Note: the PDK is modified. The flow below ran on ASAP7 with modified .lib files, in which the cells' delays, pin capacitances and power were randomly rescaled. The results are therefore not those of the original ASAP7. The other PDK files (.lef, .gds, wire RC) are unchanged.

## src/rtl/sdram_read.sv

```systemverilog
// SDRAM page-read engine: requests the bus, opens rows 0..END_ROW, streams
// 4-word bursts across every column, yields to refresh between bursts and captures data.
`timescale 1ns/1ps

module sdram_read #(
  parameter int CAS_LAT = 3,
  parameter int T_RCD   = 2,
  parameter int T_RP    = 2,
  parameter int END_ROW = 1
) (
  input  logic        sys_clk,
  input  logic        sys_rst,
  input  logic        read_trig,
  input  logic        read_en,
  input  logic        refresh_req,
  input  logic [15:0] sdram_dq,
  output logic        read_req,
  output logic        read_end,
  output logic        burst_end,
  output logic [3:0]  read_cmd,
  output logic [11:0] read_addr,
  output logic [1:0]  bank_addr,
  output logic [15:0] rd_data,
  output logic        rd_data_valid
);

  localparam logic [3:0]  CMD_NOP   = 4'b0111;
  localparam logic [3:0]  CMD_ACT   = 4'b0011;
  localparam logic [3:0]  CMD_READ  = 4'b0101;
  localparam logic [3:0]  CMD_PRE   = 4'b0010;
  localparam logic [11:0] ADDR_ALL  = 12'h400;
  localparam logic [8:0]  LAST_COL  = 9'd508;
  localparam logic [11:0] LAST_ROW  = 12'(END_ROW);
  localparam logic [3:0]  RCD_LAST  = 4'(T_RCD);
  localparam logic [3:0]  RP_LAST   = 4'(T_RP);
  localparam int          PIPE_W    = CAS_LAT + 3;

  typedef enum logic [4:0] {
    ST_IDLE = 5'b00001,
    ST_REQ  = 5'b00010,
    ST_ACT  = 5'b00100,
    ST_RD   = 5'b01000,
    ST_PRE  = 5'b10000
  } state_t;

  typedef enum logic [1:0] {
    EXIT_IDLE = 2'd0,
    EXIT_REQ  = 2'd1,
    EXIT_ACT  = 2'd2
  } exit_t;

  state_t             state_r;
  exit_t              exit_r;
  logic [3:0]         wait_cnt_r;
  logic [1:0]         burst_cnt_r;
  logic [8:0]         col_r;
  logic [11:0]        row_r;
  logic [PIPE_W-1:0]  rd_pipe_r;

  logic               row_done_s;
  logic [8:0]         col_next_s;
  logic [11:0]        row_next_s;
  logic               capture_s;

  assign bank_addr  = 2'b00;
  assign row_done_s = (col_r == LAST_COL);
  // The 9-bit column wraps 508+4 back to 0, which is exactly the row-change point.
  assign col_next_s = col_r + 9'd4;
  assign row_next_s = row_done_s ? (row_r + 12'd1) : row_r;

  // Main sequencer: state, address counters and all registered command outputs.
  always_ff @(posedge sys_clk or posedge sys_rst) begin
    if (sys_rst) begin
      state_r     <= ST_IDLE;
      exit_r      <= EXIT_IDLE;
      wait_cnt_r  <= 4'd0;
      burst_cnt_r <= 2'd0;
      col_r       <= 9'd0;
      row_r       <= 12'd0;
      read_req    <= 1'b0;
      read_end    <= 1'b0;
      burst_end   <= 1'b0;
      read_cmd    <= CMD_NOP;
      read_addr   <= 12'd0;
    end else begin
      read_req  <= 1'b0;
      read_end  <= 1'b0;
      burst_end <= 1'b0;
      read_cmd  <= CMD_NOP;
      read_addr <= 12'd0;
      case (state_r)
        ST_IDLE: begin
          if (read_trig) begin
            state_r  <= ST_REQ;
            read_req <= 1'b1;
          end
        end
        ST_REQ: begin
          if (read_en) begin
            state_r    <= ST_ACT;
            wait_cnt_r <= 4'd0;
            read_cmd   <= CMD_ACT;
            read_addr  <= row_r;
          end else begin
            read_req <= 1'b1;
          end
        end
        ST_ACT: begin
          if (wait_cnt_r == RCD_LAST) begin
            state_r     <= ST_RD;
            burst_cnt_r <= 2'd0;
            read_cmd    <= CMD_READ;
            read_addr   <= {3'b000, col_r};
          end else begin
            wait_cnt_r <= wait_cnt_r + 4'd1;
          end
        end
        ST_RD: begin
          burst_cnt_r <= burst_cnt_r + 2'd1;
          if (burst_cnt_r == 2'd3) begin
            col_r <= col_next_s;
            row_r <= row_next_s;
            // Last-row end outranks refresh; a refresh at any other row end still advances the row.
            if (row_done_s && (row_r == LAST_ROW)) begin
              state_r    <= ST_PRE;
              exit_r     <= EXIT_IDLE;
              wait_cnt_r <= 4'd0;
              read_cmd   <= CMD_PRE;
              read_addr  <= ADDR_ALL;
            end else if (refresh_req) begin
              state_r    <= ST_PRE;
              exit_r     <= EXIT_REQ;
              wait_cnt_r <= 4'd0;
              burst_end  <= 1'b1;
              read_cmd   <= CMD_PRE;
              read_addr  <= ADDR_ALL;
            end else if (row_done_s) begin
              state_r    <= ST_PRE;
              exit_r     <= EXIT_ACT;
              wait_cnt_r <= 4'd0;
              read_cmd   <= CMD_PRE;
              read_addr  <= ADDR_ALL;
            end else begin
              read_cmd  <= CMD_READ;
              read_addr <= {3'b000, col_next_s};
            end
          end
        end
        ST_PRE: begin
          if (wait_cnt_r == RP_LAST) begin
            case (exit_r)
              EXIT_REQ: begin
                state_r  <= ST_REQ;
                read_req <= 1'b1;
              end
              EXIT_ACT: begin
                state_r    <= ST_ACT;
                wait_cnt_r <= 4'd0;
                read_cmd   <= CMD_ACT;
                read_addr  <= row_r;
              end
              default: begin
                state_r  <= ST_IDLE;
                read_end <= 1'b1;
                row_r    <= 12'd0;
                col_r    <= 9'd0;
              end
            endcase
          end else begin
            wait_cnt_r <= wait_cnt_r + 4'd1;
          end
        end
        default: begin
          state_r <= ST_IDLE;
        end
      endcase
    end
  end

  // A READ seen on the command bus opens a 4-word capture window CAS_LAT cycles later.
  assign capture_s = |rd_pipe_r[PIPE_W-1:CAS_LAT-1];

  // Read-data capture, driven only by issued READs so it drains after the FSM moves on.
  always_ff @(posedge sys_clk or posedge sys_rst) begin
    if (sys_rst) begin
      rd_pipe_r     <= '0;
      rd_data       <= 16'd0;
      rd_data_valid <= 1'b0;
    end else begin
      rd_pipe_r     <= {rd_pipe_r[PIPE_W-2:0], (read_cmd == CMD_READ)};
      rd_data_valid <= capture_s;
      if (capture_s) begin
        rd_data <= sdram_dq;
      end else begin
        rd_data <= rd_data;
      end
    end
  end

endmodule

```

## config.mk

```make
export PLATFORM = asap7
export DESIGN_NAME = sdram_read
export DESIGN_NICKNAME = d
export VERILOG_FILES = /design/src/rtl/sdram_read.sv
export SDC_FILE = /design/constraint.sdc
export NUM_CORES = 1
export LEC_CHECK = 0
export ABC_AREA = 1
export ABC_CLOCK_PERIOD_IN_PS = 885
export BUFFER_PORTS_ARGS = -buffer_cell BUFx2_ASAP7_75t_R
export CORE_MARGIN = 1
export CORE_UTILIZATION = 58
export CORNER = TC
export DETAILED_ROUTE_END_ITERATION = 10
export GPL_ROUTABILITY_DRIVEN = 0
export PLACE_DENSITY_LB_ADDON = 0.1
export SYNTH_ARGS = -nofsm -noshare
export SYNTH_HDL_FRONTEND = slang
export SYNTH_SLANG_ARGS = --single-unit
export TC_NLDM_LIB_FILES = /design/modified/asap7sc7p5t_AO_RVT_TT_nldm_211120.lib /design/modified/asap7sc7p5t_INVBUF_RVT_TT_nldm_220122.lib /design/modified/asap7sc7p5t_OA_RVT_TT_nldm_211120.lib /design/modified/asap7sc7p5t_SIMPLE_RVT_TT_nldm_211120.lib /design/modified/asap7sc7p5t_SEQ_RVT_TT_nldm_220123.lib
```

## constraint.sdc

```tcl
# times in ps, capacitances in fF
create_clock -name sys_clk -period 885 [get_ports sys_clk]
set_clock_uncertainty 5 [all_clocks]
set_input_delay 177 -clock sys_clk [delete_from_list [all_inputs] [get_ports sys_clk]]
set_output_delay 177 -clock sys_clk [all_outputs]
set_load 1 [all_outputs]
```

## asap7_excerpts/config.mk

```make
# From asap7/config.mk (excerpt)
# A value set with ?= is a default, which the design's own settings replace.
export DONT_USE_CELLS          = *x1p*_ASAP7* *xp*_ASAP7*
export DONT_USE_CELLS          += SDF* ICG*
export IO_PLACER_H             ?= M4
export IO_PLACER_V             ?= M5
export MIN_ROUTING_LAYER       ?= M2
export MIN_CLK_ROUTING_LAYER   ?= M4
export MAX_ROUTING_LAYER       ?= M7
```

## asap7_excerpts/tech.lef

```lef
# From asap7/lef/asap7_tech_1x_201209.lef (excerpt)
LAYER M1
  TYPE ROUTING ;
  DIRECTION VERTICAL ;
  PITCH 0.036 ;
  WIDTH 0.018 ;
END M1
LAYER M2
  TYPE ROUTING ;
  DIRECTION HORIZONTAL ;
  WIDTH 0.018 ;
  PITCH 0.045 0.036 ;
END M2
LAYER M3
  TYPE ROUTING ;
  DIRECTION VERTICAL ;
  PITCH 0.036 ;
  WIDTH 0.018 ;
END M3
LAYER M4
  TYPE ROUTING ;
  DIRECTION HORIZONTAL ;
  PITCH 0.048 ;
  WIDTH 0.024 ;
END M4
LAYER M5
  TYPE ROUTING ;
  DIRECTION VERTICAL ;
  PITCH 0.048 ;
  WIDTH 0.024 ;
END M5
LAYER M6
  TYPE ROUTING ;
  DIRECTION HORIZONTAL ;
  PITCH 0.064 ;
  WIDTH 0.032 ;
END M6
LAYER M7
  TYPE ROUTING ;
  DIRECTION VERTICAL ;
  PITCH 0.064 ;
  WIDTH 0.032 ;
  TYPE ROUTING ;
  DIRECTION VERTICAL ;
END M7
# From asap7/lef/asap7sc7p5t_28_R_1x_220121a.lef (excerpt)
SITE asap7sc7p5t
  CLASS CORE ;
  SIZE 0.054 BY 0.270 ;
END asap7sc7p5t
```

## asap7_excerpts/setRC.tcl

```tcl
# From asap7/setRC.tcl (excerpt)
# Resistance in kohm and capacitance in fF, per um of wire. Final timing uses extracted values instead.
set_layer_rc -layer M2 -resistance 4.62311E-02 -capacitance 1.84542E-01
set_layer_rc -layer M3 -resistance 3.63251E-02 -capacitance 1.53955E-01
set_layer_rc -layer M4 -resistance 2.03083E-02 -capacitance 1.89434E-01
set_layer_rc -layer M5 -resistance 1.93005E-02 -capacitance 1.71593E-01
set_layer_rc -layer M6 -resistance 1.18619E-02 -capacitance 1.76146E-01
set_layer_rc -layer M7 -resistance 1.25311E-02 -capacitance 1.47030E-01
set_wire_rc -signal -resistance 3.23151E-02 -capacitance 1.73323E-01
set_wire_rc -clock -resistance 5.13971E-02 -capacitance 1.44549E-01
```

## asap7_excerpts/modified/cells.lib

```liberty
/* Modified .lib (not the original ASAP7 values) */
/* Excerpt of the modified library that the flow read. Cells: for some kinds of gate, the type with
   the most total area after synthesis of the first run. It also covers part of the worst setup path
   after synthesis of the first run. Some of that path's arcs have their delay table, with only the
   index points near the path's slews and loads. Of an arc's conditions, only those that set its
   delay on the path are kept. Further tables are examples, with their first few index points only.
   Units and nominal conditions, the same in each file, are given once. Everything else is left out.
   */
/* /design/modified/asap7sc7p5t_AO_RVT_TT_nldm_211120.lib (modified) */
library (asap7sc7p5t_AO_RVT_TT_nldm_211120) {
  delay_model : table_lookup;
  capacitive_load_unit (1,ff);
  leakage_power_unit : "1pW";
  time_unit : "1ps";
  voltage_unit : "1V";
  input_threshold_pct_fall : 50;
  input_threshold_pct_rise : 50;
  nom_voltage : 0.7;
  output_threshold_pct_fall : 50;
  output_threshold_pct_rise : 50;
  slew_lower_threshold_pct_fall : 10;
  slew_lower_threshold_pct_rise : 10;
  slew_upper_threshold_pct_fall : 90;
  slew_upper_threshold_pct_rise : 90;
  lu_table_template (delay_template_7x7_x1) {
    variable_1 : input_net_transition;
    variable_2 : total_output_net_capacitance;
  }
  cell (AO21x1_ASAP7_75t_R) {
    area : 0.08748;
    leakage_power () {
      value : 140.746;
    }
    pin (Y) {
      direction : output;
      function : "(A1 * A2) + (B)";
      max_capacitance : 46.08;
      timing () {
        related_pin : "A1";
        timing_sense : positive_unate;
        timing_type : combinational;
        cell_rise (delay_template_7x7_x1) {
          index_1 ("5, 10");
          index_2 ("0.72, 1.44");
          values ( \
            "15.6505, 18.7223", \
            "16.6904, 19.7607" \
          );
        }
      }
    }
    pin (A1) {
      direction : input;
      capacitance : 0.683911;
    }
    pin (A2) {
      direction : input;
      capacitance : 0.701125;
    }
    pin (B) {
      direction : input;
      capacitance : 0.702007;
    }
  }
}
/* /design/modified/asap7sc7p5t_INVBUF_RVT_TT_nldm_220122.lib (modified) */
library (asap7sc7p5t_INVBUF_RVT_TT_nldm_211120) {
  lu_table_template (delay_template_7x7_x1) {
    variable_1 : input_net_transition;
    variable_2 : total_output_net_capacitance;
  }
  power_lut_template (power_template_7x7_x1) {
    variable_1 : input_transition_time;
    variable_2 : total_output_net_capacitance;
  }
  cell (BUFx2_ASAP7_75t_R) {
    area : 0.0729;
    leakage_power () {
      value : 181.447;
    }
    pin (Y) {
      direction : output;
      function : "A";
      max_capacitance : 92.16;
      timing () {
        related_pin : "A";
        timing_sense : positive_unate;
        timing_type : combinational;
        cell_rise (delay_template_7x7_x1) {
          index_1 ("5, 10, 20");
          index_2 ("1.44, 2.88");
          values ( \
            "13.0257, 15.576", \
            "14.393, 16.8897", \
            "16.8779, 19.3914" \
          );
        }
      }
    }
    pin (A) {
      direction : input;
      capacitance : 0.55565;
    }
  }
  cell (INVx1_ASAP7_75t_R) {
    area : 0.04374;
    leakage_power () {
      value : 79.2961;
    }
    pin (Y) {
      direction : output;
      function : "!A";
      max_capacitance : 46.08;
      timing () {
        related_pin : "A";
        timing_sense : negative_unate;
        timing_type : combinational;
        cell_fall (delay_template_7x7_x1) {
          index_1 ("5, 10, 20, 40, 80, 160");
          index_2 ("0.72, 1.44, 2.88, 5.76, 11.52");
          values ( \
            "4.9843, 6.96886, 10.8548, 18.6117, 34.1484", \
            "6.40181, 8.43247, 12.3145, 20.0438, 35.4916", \
            "8.38806, 11.1007, 15.2734, 22.9885, 38.5112", \
            "11.0133, 14.7928, 20.4041, 29.0907, 44.5337", \
            "14.4067, 19.6859, 27.5532, 39.1283, 56.47", \
            "18.6904, 25.9283, 36.8234, 52.8945, 76.4672" \
          );
        }
      }
      internal_power () {
        related_pin : "A";
        rise_power (power_template_7x7_x1) {
          index_1 ("5, 10, 20");
          index_2 ("0.72, 1.44, 2.88");
          values ( \
            "0.137381, 0.140975, 0.143404", \
            "0.131348, 0.134739, 0.135777", \
            "0.129232, 0.131376, 0.135637" \
          );
        }
      }
    }
    pin (A) {
      direction : input;
      capacitance : 0.52074;
    }
  }
}
/* /design/modified/asap7sc7p5t_OA_RVT_TT_nldm_211120.lib (modified) */
library (asap7sc7p5t_OA_RVT_TT_nldm_211120) {
  lu_table_template (delay_template_7x7_x1) {
    variable_1 : input_net_transition;
    variable_2 : total_output_net_capacitance;
  }
  power_lut_template (power_template_7x7_x1) {
    variable_1 : input_transition_time;
    variable_2 : total_output_net_capacitance;
  }
  cell (OA22x2_ASAP7_75t_R) {
    area : 0.1458;
    pin (Y) {
      direction : output;
      function : "(A1 * B1) + (A1 * B2) + (A2 * B1) + (A2 * B2)";
      max_capacitance : 92.16;
      timing () {
        related_pin : "B1";
        timing_sense : positive_unate;
        timing_type : combinational;
        when : "(A1 * !A2 * !B2)";
        cell_fall (delay_template_7x7_x1) {
          index_1 ("20, 40, 80, 160");
          index_2 ("1.44, 2.88");
          values ( \
            "21.295, 23.9065", \
            "24.8341, 27.4574", \
            "30.2989, 33.0835", \
            "38.225, 41.1809" \
          );
        }
      }
    }
    pin (A1) {
      direction : input;
      capacitance : 0.705933;
    }
    pin (A2) {
      direction : input;
      capacitance : 0.755763;
    }
    pin (B1) {
      direction : input;
      capacitance : 0.645196;
    }
    pin (B2) {
      direction : input;
      capacitance : 0.71551;
    }
  }
  cell (OAI21x1_ASAP7_75t_R) {
    area : 0.11664;
    leakage_power () {
      value : 183.511;
    }
    pin (Y) {
      direction : output;
      function : "(!A1 * !A2) + (!B)";
      max_capacitance : 46.08;
      timing () {
        related_pin : "B";
        timing_sense : negative_unate;
        timing_type : combinational;
        when : "(!A1 * A2)";
        cell_rise (delay_template_7x7_x1) {
          index_1 ("5, 10, 20, 40");
          index_2 ("0.72, 1.44, 2.88, 5.76, 11.52");
          values ( \
            "4.17742, 5.24096, 7.35404, 11.4838, 19.6467", \
            "5.3978, 6.55001, 8.62025, 12.763, 20.988", \
            "7.14288, 8.71631, 11.2807, 15.4353, 23.6555", \
            "9.50172, 11.7433, 15.2753, 20.645, 29.0587" \
          );
        }
      }
      internal_power () {
        related_pin : "B";
        when : "(!A1 * A2)";
        rise_power (power_template_7x7_x1) {
          index_1 ("5, 10, 20");
          index_2 ("0.72, 1.44, 2.88");
          values ( \
            "0.448821, 0.453642, 0.461388", \
            "0.435748, 0.444478, 0.447652", \
            "0.430067, 0.432618, 0.442683" \
          );
        }
      }
    }
    pin (A1) {
      direction : input;
      capacitance : 1.435;
    }
    pin (A2) {
      direction : input;
      capacitance : 1.22872;
    }
    pin (B) {
      direction : input;
      capacitance : 1.61339;
    }
  }
}
/* /design/modified/asap7sc7p5t_SIMPLE_RVT_TT_nldm_211120.lib (modified) */
library (asap7sc7p5t_SIMPLE_RVT_TT_nldm_211120) {
  lu_table_template (delay_template_7x7_x1) {
    variable_1 : input_net_transition;
    variable_2 : total_output_net_capacitance;
  }
  cell (AND3x1_ASAP7_75t_R) {
    area : 0.08748;
    leakage_power () {
      value : 157.186;
    }
    pin (Y) {
      direction : output;
      function : "(A * B * C)";
      max_capacitance : 46.08;
      timing () {
        related_pin : "A";
        timing_sense : positive_unate;
        timing_type : combinational;
        cell_rise (delay_template_7x7_x1) {
          index_1 ("5, 10");
          index_2 ("0.72, 1.44");
          values ( \
            "24.9696, 29.2816", \
            "26.4469, 30.8127" \
          );
        }
      }
    }
    pin (A) {
      direction : input;
      capacitance : 0.760784;
    }
    pin (B) {
      direction : input;
      capacitance : 0.713389;
    }
    pin (C) {
      direction : input;
      capacitance : 0.712454;
    }
  }
  cell (NAND2x1_ASAP7_75t_R) {
    area : 0.08748;
    leakage_power () {
      value : 72.076;
    }
    pin (Y) {
      direction : output;
      function : "(!A) + (!B)";
      max_capacitance : 46.08;
      timing () {
        related_pin : "A";
        timing_sense : negative_unate;
        timing_type : combinational;
        cell_rise (delay_template_7x7_x1) {
          index_1 ("5, 10, 20");
          index_2 ("0.72, 1.44, 2.88");
          values ( \
            "10.5846, 13.6081, 19.5053", \
            "12.3343, 15.4571, 21.3345", \
            "16.0657, 19.1296, 25.0799" \
          );
        }
      }
    }
    pin (A) {
      direction : input;
      capacitance : 1.0892;
    }
    pin (B) {
      direction : input;
      capacitance : 1.08936;
    }
  }
  cell (NOR2x1_ASAP7_75t_R) {
    area : 0.08748;
    leakage_power () {
      value : 59.0852;
    }
    pin (Y) {
      direction : output;
      function : "(!A * !B)";
      max_capacitance : 46.08;
      timing () {
        related_pin : "A";
        timing_sense : negative_unate;
        timing_type : combinational;
        cell_rise (delay_template_7x7_x1) {
          index_1 ("5, 10, 20");
          index_2 ("0.72, 1.44");
          values ( \
            "9.59102, 12.4904", \
            "11.1448, 14.0671", \
            "13.6119, 16.8636" \
          );
        }
      }
    }
    pin (A) {
      direction : input;
      capacitance : 0.89121;
    }
    pin (B) {
      direction : input;
      capacitance : 0.90529;
    }
  }
  cell (OR3x1_ASAP7_75t_R) {
    area : 0.08748;
    leakage_power () {
      value : 77.0535;
    }
    pin (Y) {
      direction : output;
      function : "(A) + (B) + (C)";
      max_capacitance : 46.08;
      timing () {
        related_pin : "B";
        timing_sense : positive_unate;
        timing_type : combinational;
        cell_fall (delay_template_7x7_x1) {
          index_1 ("5, 10");
          index_2 ("1.44, 2.88");
          values ( \
            "33.2012, 39.5333", \
            "34.4071, 40.7606" \
          );
        }
      }
    }
    pin (A) {
      direction : input;
      capacitance : 0.627;
    }
    pin (B) {
      direction : input;
      capacitance : 0.586246;
    }
    pin (C) {
      direction : input;
      capacitance : 0.586549;
    }
  }
  cell (TIEHIx1_ASAP7_75t_R) {
    area : 0.04374;
    leakage_power () {
      value : 1.31525;
    }
    pin (H) {
      direction : output;
      function : "1";
    }
  }
  cell (XOR2x2_ASAP7_75t_R) {
    area : 0.16038;
    leakage_power () {
      value : 198.615;
    }
    pin (Y) {
      direction : output;
      function : "(A * !B) + (!A * B)";
      max_capacitance : 92.16;
      timing () {
        related_pin : "A";
        timing_sense : positive_unate;
        timing_type : combinational;
        when : "!B";
        cell_rise (delay_template_7x7_x1) {
          index_1 ("5, 10");
          index_2 ("1.44, 2.88, 5.76");
          values ( \
            "13.8864, 16.2415, 20.2777", \
            "14.6136, 16.967, 21.0032" \
          );
        }
      }
    }
    pin (A) {
      direction : input;
      capacitance : 0.828753;
    }
    pin (B) {
      direction : input;
      capacitance : 0.874828;
    }
  }
}
/* /design/modified/asap7sc7p5t_SEQ_RVT_TT_nldm_220123.lib (modified) */
library (asap7sc7p5t_SEQ_RVT_TT_nldm_220123) {
  lu_table_template (delay_template_7x7) {
    variable_1 : input_net_transition;
    variable_2 : total_output_net_capacitance;
  }
  power_lut_template (passive_power_template_7x1) {
    variable_1 : input_transition_time;
  }
  cell (DFFASRHQNx1_ASAP7_75t_R) {
    area : 0.37908;
    leakage_power () {
      value : 230.844;
    }
    pin (QN) {
      direction : output;
      function : "IQN";
      max_capacitance : 46.08;
      timing () {
        related_pin : "CLK";
        timing_sense : non_unate;
        timing_type : rising_edge;
        cell_rise (delay_template_7x7) {
          index_1 ("5, 10, 20");
          index_2 ("0.72, 1.44");
          values ( \
            "39.4902, 43.4839", \
            "40.8182, 44.8106", \
            "43.4019, 47.4076" \
          );
        }
      }
    }
    pin (CLK) {
      direction : input;
      capacitance : 0.449012;
      internal_power () {
        when : "(!D * !RESETN * !SETN * !QN)";
        rise_power (passive_power_template_7x1) {
          index_1 ("5, 10, 20");
          values ( \
            "0.333767, 0.330135, 0.324035" \
          );
        }
      }
    }
    pin (D) {
      direction : input;
      capacitance : 0.544829;
    }
    pin (RESETN) {
      direction : input;
      capacitance : 0.717596;
    }
    pin (SETN) {
      direction : input;
      capacitance : 1.04707;
    }
    ff (IQN,IQNN) {
      clear : "!SETN";
      clocked_on : "CLK";
      next_state : "!D";
      preset : "!RESETN";
    }
  }
}
```

The following results are with the modified .lib, not the original.
Word level (Yosys, flattened, before mapping)
Cells that the tools add are included.
{ "word_totals": {"register_bits": 76, "inputBits": 21} }
{ "op_classes": {"add_sub_neg": 4, "n_mux": 63, "eq_ne": 22, "reduce_logical": 13} }
{ "ops": {"columns": ["cell", "n"], "rows": [
  ["two-way mux 12 bit", 7],
  ["one-hot mux 12 bit (4 select lines)", 1],
  ["two-way mux 11 bit", 4],
  ["two-way mux 5 bit", 8],
  ["two-way mux 9 bit", 4],
  ["two-way mux 4 bit", 8],
  ["one-hot mux 5 bit (5 select lines)", 1],
  ["one-hot mux 12 bit (2 select lines)", 1],
  ["two-way mux 3 bit", 7],
  ["one-hot mux 9 bit (2 select lines)", 1],
  ["!= test 2 bit, second input constant", 8],
  ["one-hot mux 4 bit (4 select lines)", 1],
  ["adder 12 x 1 -> 12 bit, second input constant", 1],
  ["== test 12 x 1 -> 1 bit, second input constant", 1],
  ["one-hot mux 3 bit (4 select lines)", 1],
  ["AND reduction 6 bit", 2],
  ["two-way mux 1 bit", 11],
  ["two-way mux 2 bit", 5],
  ["adder 9 x 3 -> 9 bit, second input constant", 1],
  ["== test 9 bit, second input constant", 1],
  ["one-hot mux 3 bit (2 select lines)", 1],
  ["== test 5 x 1 -> 1 bit, second input constant", 1],
  ["== test 5 x 2 -> 1 bit, second input constant", 1],
  ["== test 5 x 3 -> 1 bit, second input constant", 1],
  ["22 further kinds", 24]
]} }

Depth between registers and ports, before layout
Gate-level depths: netlist of the first run.
{ "depth": {"ltp_word": 6, "depth_mapped": 10} }

Least setup slack after synthesis of the first run
Ideal clock, no wire load.
{ "synth_path": {"path_kind": "input port to flip-flop", "start": "in read_en", "end": "reg read_addr[3]", "cell_stages": 6, "arrival_time_ps": 293.6, "slack_ps": 571.2, "path_cell_list": "INVx1 -> OR3x1 -> OAI21x1 -> INVx1 -> OA22x2 -> OAI21x1"} }
{ "synth_via": {"elab_chain_len": 2} }
{ "synth_rtl": {"columns": ["element", "line_no", "rtl"], "rows": [
  ["from (decl)", "14", "input logic read_en,"],
  ["two-way mux 12 bit", "99", "if (read_en) begin"],
  ["one-hot mux 12 bit (4 select lines)", "91", "case (state_r)"],
  ["to (signal assigned)", "103", "read_addr <= row_r;"],
  ["to (signal assigned)", "113", "read_addr <= {3'b000, col_r};"],
  ["to (signal assigned)", "145", "read_addr <= {3'b000, col_next_s};"],
  ["to (decl)", "21", "output logic [11:0] read_addr,"]
]} }
Every way passes these cells.
A chain may end at the register's enable or synchronous reset.

Worst setup path in the final report of the first run
{ "layout_path": {"start": "reg state_r[4]", "end": "reg exit_r[1]"} }
{ "layout_via": {"elab_chain_len": 2} }
{ "layout_rtl": {"columns": ["element", "line_no", "rtl"], "rows": [
  ["from (decl)", "52", "state_t state_r;"],
  ["from (signal assigned)", "74", "state_r <= ST_IDLE;"],
  ["from (signal assigned)", "94", "state_r <= ST_REQ;"],
  ["from (signal assigned)", "100", "state_r <= ST_ACT;"],
  ["== test 5 x 4 -> 1 bit", "91", null],
  ["AND reduction 3 bit (no line)", null, null],
  ["to (signal assigned)", "75", "exit_r <= EXIT_IDLE;"],
  ["to (signal assigned)", "126", "exit_r <= EXIT_IDLE;"],
  ["to (signal assigned)", "132", "exit_r <= EXIT_REQ;"],
  ["to (decl)", "53", "exit_t exit_r;"]
]} }
Every way passes these cells.

Use of the excerpt's cells after synthesis of the first run
{ "synth_cell_usage": {"columns": ["cell_type", "n", "total_area_um2"], "rows": [
  ["DFFASRHQNx1", 73, 27.673],
  ["OAI21x1", 38, 4.432],
  ["INVx1", 95, 4.155],
  ["NOR2x1", 45, 3.937],
  ["AO21x1", 30, 2.624],
  ["NAND2x1", 23, 2.012],
  ["XOR2x2", 8, 1.283],
  ["BUFx2", 10, 0.729],
  ["AND3x1", 7, 0.612],
  ["OA22x2", 3, 0.437],
  ["OR3x1", 5, 0.437],
  ["TIEHIx1", 1, 0.044],
  ["types not in the excerpt (19)", 65, 8.238],
  ["all cells", 403, 56.614]
]} }

Slew, load and delay along the worst setup path after synthesis of the first run
Ideal clock, no wire load.
{ "synth_path_start": {"path_kind": "input port to flip-flop", "input_arrival_ps": 177.0} }
{ "synth_path_arcs": {"columns": ["cell_type", "pins", "edge_in_out", "in_slew_ps", "output_load_fF", "cell_delay_ps", "t_out_ps"], "rows": [
  ["INVx1", "A to Y", "rise to fall", 0.0, 0.59, 3.2, 180.2],
  ["OR3x1", "B to Y", "fall to fall", 4.1, 1.61, 33.7, 214.0],
  ["OAI21x1", "B to Y", "fall to rise", 19.3, 6.99, 17.0, 231.0],
  ["INVx1", "A to Y", "rise to fall", 49.2, 6.13, 32.4, 263.4],
  ["OA22x2", "B1 to Y", "fall to fall", 40.9, 1.61, 25.3, 288.6],
  ["OAI21x1", "B to Y", "fall to rise", 9.2, 0.54, 4.9, 293.6]
]} }
{ "synth_path_end": {"arrival_time_ps": 293.6, "required_ps": 864.8, "slack_ps": 571.2} }

The following results are with the modified .lib, not the original.
==> run metrics, run 1 <==
outcome finished clean; num rows 36; first-pass GRT wire length 1.62 mm; post-synth top area cell DFFASRHQNx1; Placeable Area 95.5 µm²; sequential power share 43.6%; H-tree lvl count 3; Critical Path RT 912 ps; Initial Util 59.3%; router iterations before antenna repair 4; largest net degree at the start of global routing 41; cts hold-fix bufs 0; CTS root buf BUFx2; power per cell area 3320 nW/µm²; Synth Cell Area 56.6 µm²; Critical Path End exit_r[1]$_DFFE_PP0P_; Worst R2R End exit_r[1]$_DFFE_PP0P_; register area share after synthesis 48.9%; synth cell count leaders INVx1, DFFASRHQNx1, NOR2x1; DRT M2 WL 380 µm; Post-DP HPWL 747 µm; number of sinks on the clock net 73; slowest stage cell, crit path NOR2x1; final hold violations 0; M4 usage 2.68%; Main synth FF type DFFASRHQNx1; final worst slack 533 ps; R2R setup slack 533 ps; CP most frequent cell NOR2x1; share of the synthesized area in the top cell type 48.9%; synthesis-to-finish area growth 18.3%; final WL 976 µm; Die Wd 11.9 µm; critical path class reg2reg; total grt overflow 0; worst hold slack 26.5 ps; Top Usage Layer GRT M2; routed wl M4 111 µm; Final nets 554; max_cap viols 0; global-route usage over all layers 9.02%; RSZ-0062 raised after global routing false; power share of the combinational group 28.7%; sw frac 36.9%; Setup TNS Final 0 ps; Resize count post-CTS 0; yosys warns 1; Pint 0.000140 W; FMAX 2840 MHz; full die area 141 µm²; Die Y 11.9 µm; WP data arrival 379 ps; final setup fails 0; IO Pins 59; Area contributors post-synth DFFASRHQNx1, OAI21x1, INVx1; VDD IR max 1.29 mV; CTS tree done; max_slew headroom 53.1%; reg-to-reg critical path startpoint state_r[4]$_DFFE_PP0P_; syn_area_per_cell 0.140 µm²; CP Launch Type register; switching power 0.0000822 W; Async SR Flop Fraction 100%; DRC Markers 0; ratio of final minimum period to clock period 39.7%; CP Cell Sequence NAND2x1 -> OR3x1 -> NOR2x1 -> INVx1 -> NOR2x1 -> OAI21x1 -> OAI22x1; Reg2Reg Depth 7; Worst-Skew Late Latency 49 ps; min Tclk post-route 352 ps; most common cell in the netlist INVx1; crit-path max cell delay 72 ps; final slew viol count 0; clk buf depth 2; post-route antenna net violation count 0; vias in the first global route 3397; setup bufs post-CTS 0; worst-margin pin slew 150 ps; drt via density 6.23; CTS clk-pin slew, worst paths 30 ps; routed vias 3802; Clk pwr share 27.7%; number of synthesized register bits 73; share of layout cells above drive strength 1 20.4%; Post-Synthesis Cells 403; pre-CTS setup slack 543 ps; Leak 54.6 nW; M3 WL post-DR 462 µm; CP startpoint state_r[4]$_DFFE_PP0P_; antenna cells 0; M3 Use GR 17.4%; M2 GRT Util 22.4%; critical path peak fanout 13; Min-Delay Path Class reg2reg; port bufs 55; DR WL/cell 1.60 µm; Worst setup EP type register; number of DRC markers in iteration 0 72; Netlist cell types 31; CTS Buf Count 9
-- per-stage QoR --
stage	total power [W]	util, %	area [µm²]	std cells
after detailed placement	0.000164	68.3	65.2	594
after global routing	0.000230	70.1	67.0	610
final	0.000223	70.1	67.0	610
after CTS	0.000223	70.1	67.0	610
after global placement	0.000163	68.3	65.2	594
after floorplan	0.000153	-	59.9	477
-- logic make-up (layout without fill, tap and decap cells) --
| family | Yosys count | count (layout) | synth area share, % |
|---|---|---|---|
| AO/OA/AOI/OAI | 97 | 97 | 19.4 |
| XOR/XNOR | 9 | 9 | 2.55 |
| buffers and inverters | 112 | 173 | 9.53 |
| flip-flops | 73 | 73 | 48.9 |
| other | 2 | 76 | 0.155 |
| AND/OR/NAND/NOR | 110 | 110 | 19.5 |
-- registers in the layout, summed over array words and instances (netlist names), 3 cells and up --
| register | flops |
|---|---|
| rd_data | 16 |
| read_addr | 12 |
| row_r | 12 |
| col_r | 7 |
| rd_pipe_r | 6 |
| state_r | 5 |
| wait_cnt_r | 4 |
| read_cmd | 3 |
-- power by group through the flow --
stage	clock network (W)	registers [W]	logic, W
final	0.0000616	0.0000972	0.0000639
after global routing	0.0000649	0.0000977	0.0000674
after global placement	0	0.0000997	0.0000632
after detailed placement	0	0.0000999	0.0000638
after floorplan	0	0.0000994	0.0000534
after CTS	0.0000620	0.0000972	0.0000640
-- worst max-delay path: cells and delay by family, from the launching register on --
kind	cells	cell delay, ps
buffers and inverters	1	44
AND/OR/NAND/NOR	4	180
flip-flops	1	70
AO/OA/AOI/OAI	2	33
-- worst min-delay path by stage --
stage	start	endpoint	slack (ps)	cells after the start
final	rd_pipe_r[0]$_DFF_PP0_	rd_pipe_r[1]$_DFF_PP0_	27	1
after global placement	rd_pipe_r[1]$_DFF_PP0_	rd_pipe_r[2]$_DFF_PP0_	31	1
after floorplan	rd_pipe_r[0]$_DFF_PP0_	rd_pipe_r[1]$_DFF_PP0_	30	1
after detailed placement	rd_pipe_r[0]$_DFF_PP0_	rd_pipe_r[1]$_DFF_PP0_	30	1
after CTS	rd_pipe_r[0]$_DFF_PP0_	rd_pipe_r[1]$_DFF_PP0_	26	1
after global routing	rd_pipe_r[0]$_DFF_PP0_	rd_pipe_r[1]$_DFF_PP0_	28	1
-- layout make-up --
type / count / area (µm²)
timing repair buffer: 57 / 4.18
inverter: 100 / 4.51
sequential: 73 / 27.7
tap: 72 / 2.10
clock inverter: 5 / 0.452
clock buffer: 11 / 1.30
fill: 515 / 28.5
multi-input combinational: 216 / 23.5
tie: 76 / 3.32
-- routing by layer --
metal	vias up	share of wire, %
M1	1435	-
M2	2107	39
M3	230	47
M4	30	11
M5	0	2.2
M6	0	0
M7	-	0
-- placed cells by master (no fill, tap or decap), drive strengths merged --
cell       instances
NOR2              50
OAI21             38
AO21              30
OR2                2
XOR2               8
AND2               4
TIEHI             73
AO22               4
OA22               3
XNOR2              1
AOI21              1
NAND3              6
OA21               5
OR4                3
DFFASRHQN         73
AND3               7
AND4               2
BUF               68
INV              105
AOI22              4
OAI22             12
TIELO              3
OR3                5
NAND2             26
NOR3               5
(Power assumes the default switching activity.)
==> run 2: changes to the inputs <==
--- a/config.mk
+++ b/config.mk
@@ -6,7 +6,7 @@
 export NUM_CORES = 1
 export LEC_CHECK = 0
 export ABC_AREA = 1
-export ABC_CLOCK_PERIOD_IN_PS = 885
+export ABC_CLOCK_PERIOD_IN_PS = 330
 export BUFFER_PORTS_ARGS = -buffer_cell BUFx2_ASAP7_75t_R
 export CORE_MARGIN = 1
 export CORE_UTILIZATION = 58
==> constraint.sdc (replaced) <==
# times in ps, capacitances in fF
create_clock -name sys_clk -period 330 [get_ports sys_clk]
set_clock_uncertainty 5 [all_clocks]
set_input_delay 66 -clock sys_clk [delete_from_list [all_inputs] [get_ports sys_clk]]
set_output_delay 66 -clock sys_clk [all_outputs]
set_load 1 [all_outputs]
The following results are with the modified .lib, not the original.
==> run 2 against run 1 <==
  * Sequential power increased to 2.7 times the previous value
  * Fmax increased by 15%
  * Critical path depth unchanged
  * Routed wire length increased by 0.51%
  * Via count decreased by 2.1%
  * Worst setup slack got worse by 510 ps
  * Global-route usage decreased by 0.13 points
  * Non-clock buffer count increased by 10
  * Clock-buffer cell count increased by 2
  * Register-to-register slack got worse by 510 ps
  * Critical endpoint unchanged
==> run metrics, run 2 (synthesized netlist as in run 1, its figures left out) <==
antenna cells 0 (unchanged); H-tree lvl count 3 (unchanged); Post-DP HPWL 763 µm (was 747 µm); reg-to-reg critical path startpoint state_r[4]$_DFFE_PP0P_ (unchanged); worst hold slack 27.0 ps (was 26.5 ps); power per cell area 8930 nW/µm² (was 3320 nW/µm²); share of layout cells above drive strength 1 22.1% (was 20.4%); final WL 981 µm (was 976 µm); switching power 0.000221 W (was 0.0000822 W); CP Cell Sequence NAND2x1 -> OR3x1 -> NOR2x1 -> INVx1 -> NOR2x1 -> OAI21x1 -> OAI22x1 (unchanged); Clk pwr share 28.6% (was 27.7%); clk buf depth 2 (unchanged); IO Pins 59 (unchanged); VDD IR max 3.26 mV (was 1.29 mV); CP Launch Type register (unchanged); CP most frequent cell NOR2x1 (unchanged); R2R setup slack 23 ps (was 533 ps); CTS clk-pin slew, worst paths 29 ps (was 30 ps); drt via density 6.01 (was 6.23); CP startpoint state_r[4]$_DFFE_PP0P_ (unchanged); cell area after layout 68.3 µm² (was 67.0 µm²); worst-margin pin slew 110 ps (was 150 ps); sw frac 36.2% (was 36.9%); final setup fails 0 (unchanged); critical path class reg2reg (unchanged); num rows 36 (unchanged); Reg2Reg Depth 7 (unchanged); post-route antenna net violation count 0 (unchanged); crit-path max cell delay 70 ps (was 72 ps); Pint 0.000389 W (was 0.000140 W); final worst slack 23.4 ps (was 533 ps); Worst setup EP type register (unchanged); Final nets 564 (was 554); Resize count post-CTS 0 (unchanged); Worst-Skew Late Latency 49 ps (about the same); Leak 57.6 nW (was 54.6 nW); first-pass GRT wire length 1.60 mm (was 1.62 mm); power share of the combinational group 28.6% (was 28.7%); global-route usage over all layers 8.89% (was 9.02%); ratio of final minimum period to clock period 92.9% (was 39.7%); setup bufs post-CTS 0 (unchanged); biggest regs rd_data x16, read_addr x12, row_r x12 (unchanged); Min-Delay Path Class reg2reg (unchanged); Placeable Area 95.5 µm² (unchanged); DR WL/cell 1.58 µm (was 1.60 µm); full die area 141 µm² (unchanged); min Tclk post-route 307 ps (was 352 ps); largest net degree at the start of global routing 37 (was 41); slowest stage cell, crit path DFFASRHQNx1 (was NOR2x1); number of DRC markers in iteration 0 56 (was 72); sequential power share 42.7% (was 43.6%); Initial Util 59.3% (unchanged); synthesis-to-finish area growth 20.6% (was 18.3%); Die Wd 11.9 µm (unchanged); RSZ-0062 raised after global routing false (unchanged); routed vias 3724 (was 3802); CTS root buf BUFx2 (unchanged); Critical Path RT 359 ps (was 912 ps); CTS tree done (unchanged); max_cap viols 0 (unchanged); final slew viol count 0 (unchanged); final hold violations 0 (unchanged); pre-CTS setup slack 28.8 ps (was 543 ps); number of sinks on the clock net 73 (unchanged); leading cell type in the layout, fill and taps excluded INVx1 (unchanged); port bufs 55 (unchanged); most frequent cells in the layout INVx1, DFFASRHQNx1, TIEHIx1 (unchanged); critical path peak fanout 7 (was 13); filler instances 544 (was 515); cts hold-fix bufs 0 (unchanged); outcome finished clean (unchanged); Worst R2R End exit_r[1]$_DFFE_PP0P_ (unchanged); total grt overflow 0 (unchanged); vias in the first global route 3479 (was 3397); Die Y 11.9 µm (unchanged); Setup TNS Final 0 ps (unchanged); Largest Register rd_data (unchanged); number of flip-flops in the largest register 16 (unchanged); WP data arrival 336 ps (was 379 ps); Critical Path End exit_r[1]$_DFFE_PP0P_ (unchanged); FMAX 3260 MHz (was 2840 MHz); Post-DP Area 66.2 µm² (was 65.2 µm²); router iterations before antenna repair 4 (unchanged); DRC Markers 0 (unchanged); CTS Buf Count 9 (unchanged); max_slew headroom 65.7% (was 53.1%)
-- run 2: cell count changes in the layout (fill, tap and decap cells not counted) --
cell / delta
BUFx10: +2
BUFx16f: -1
BUFx3: +9
BUFx6f: +1
BUFx8: +1
CKINVDCx6p67: +1
INVx1: -1
INVx4: -1
INVx6: -1
-- run 2: worst min path at each step --
| stage | end | from | cells past startpoint | slack, ps |
|---|---|---|---|---|
| floorplan | rd_pipe_r[1]$_DFF_PP0_ | rd_pipe_r[0]$_DFF_PP0_ | 1 | 30 |
| global placement | rd_pipe_r[2]$_DFF_PP0_ | rd_pipe_r[1]$_DFF_PP0_ | 1 | 30 |
| detailed placement | rd_pipe_r[2]$_DFF_PP0_ | rd_pipe_r[1]$_DFF_PP0_ | 1 | 31 |
| CTS | rd_data[1]$_DFFE_PP0P_ | sdram_dq[1] | 2 | 26 |
| global route | rd_data[13]$_DFFE_PP0P_ | sdram_dq[13] | 2 | 24 |
| finish | rd_pipe_r[1]$_DFF_PP0_ | rd_pipe_r[0]$_DFF_PP0_ | 1 | 27 |
-- run 2: per-stage QoR --
| step | utilization (%) | total power, W | cells |
|---|---|---|---|
| 6_report | 71.5 | 0.000610 | 620 |
| 5_1_grt | 71.5 | 0.000629 | 620 |
| 4_1_cts | 71.5 | 0.000612 | 620 |
| 3_5_place_dp | 69.3 | 0.000442 | 604 |
| 3_3_place_gp | 69.3 | 0.000439 | 604 |
| 2_1_floorplan | - | 0.000410 | 477 |
-- run 2: routing by layer --
layer	vias up	track usage (%)	part of all wire (%)	wire, µm
M5	0	2.86	2.4	24
M2	2005	21.3	37	361
M4	29	2.36	13	124
M6	0	0	0	0
M7	-	0	0	0
M3	235	17.4	48	471
M1	1455	-	-	-
-- run 2: power groups by stage --
stage / sequential (W) / clock, W / combinational (W)
global placement: 0.000267 / 0 / 0.000172
CTS: 0.000261 / 0.000176 / 0.000174
detailed placement: 0.000268 / 0 / 0.000174
finish: 0.000261 / 0.000175 / 0.000175
global route: 0.000262 / 0.000184 / 0.000183
floorplan: 0.000267 / 0 / 0.000143
-- run 2: worst max-delay path, delay by kind of cell (launching register included) --
kind	cells	cell delay (ps)
AO/OA/AOI/OAI	2	32
buffers and inverters	1	33
flip-flops	1	70
AND/OR/NAND/NOR	4	150
-- run 2: area by class of cell --
| type | instances | area [µm²] | share of cell area [%] |
|---|---|---|---|
| inverter | 100 | 4.51 | 6.60 |
| tap | 72 | 2.10 | 3.07 |
| clock buffer | 13 | 1.56 | 2.28 |
| multi-input combinational | 216 | 23.5 | 34.4 |
| clock inverter | 3 | 0.554 | 0.811 |
| sequential | 73 | 27.7 | 40.5 |
| timing repair buffer | 67 | 5.12 | 7.49 |
| tie | 76 | 3.32 | 4.87 |
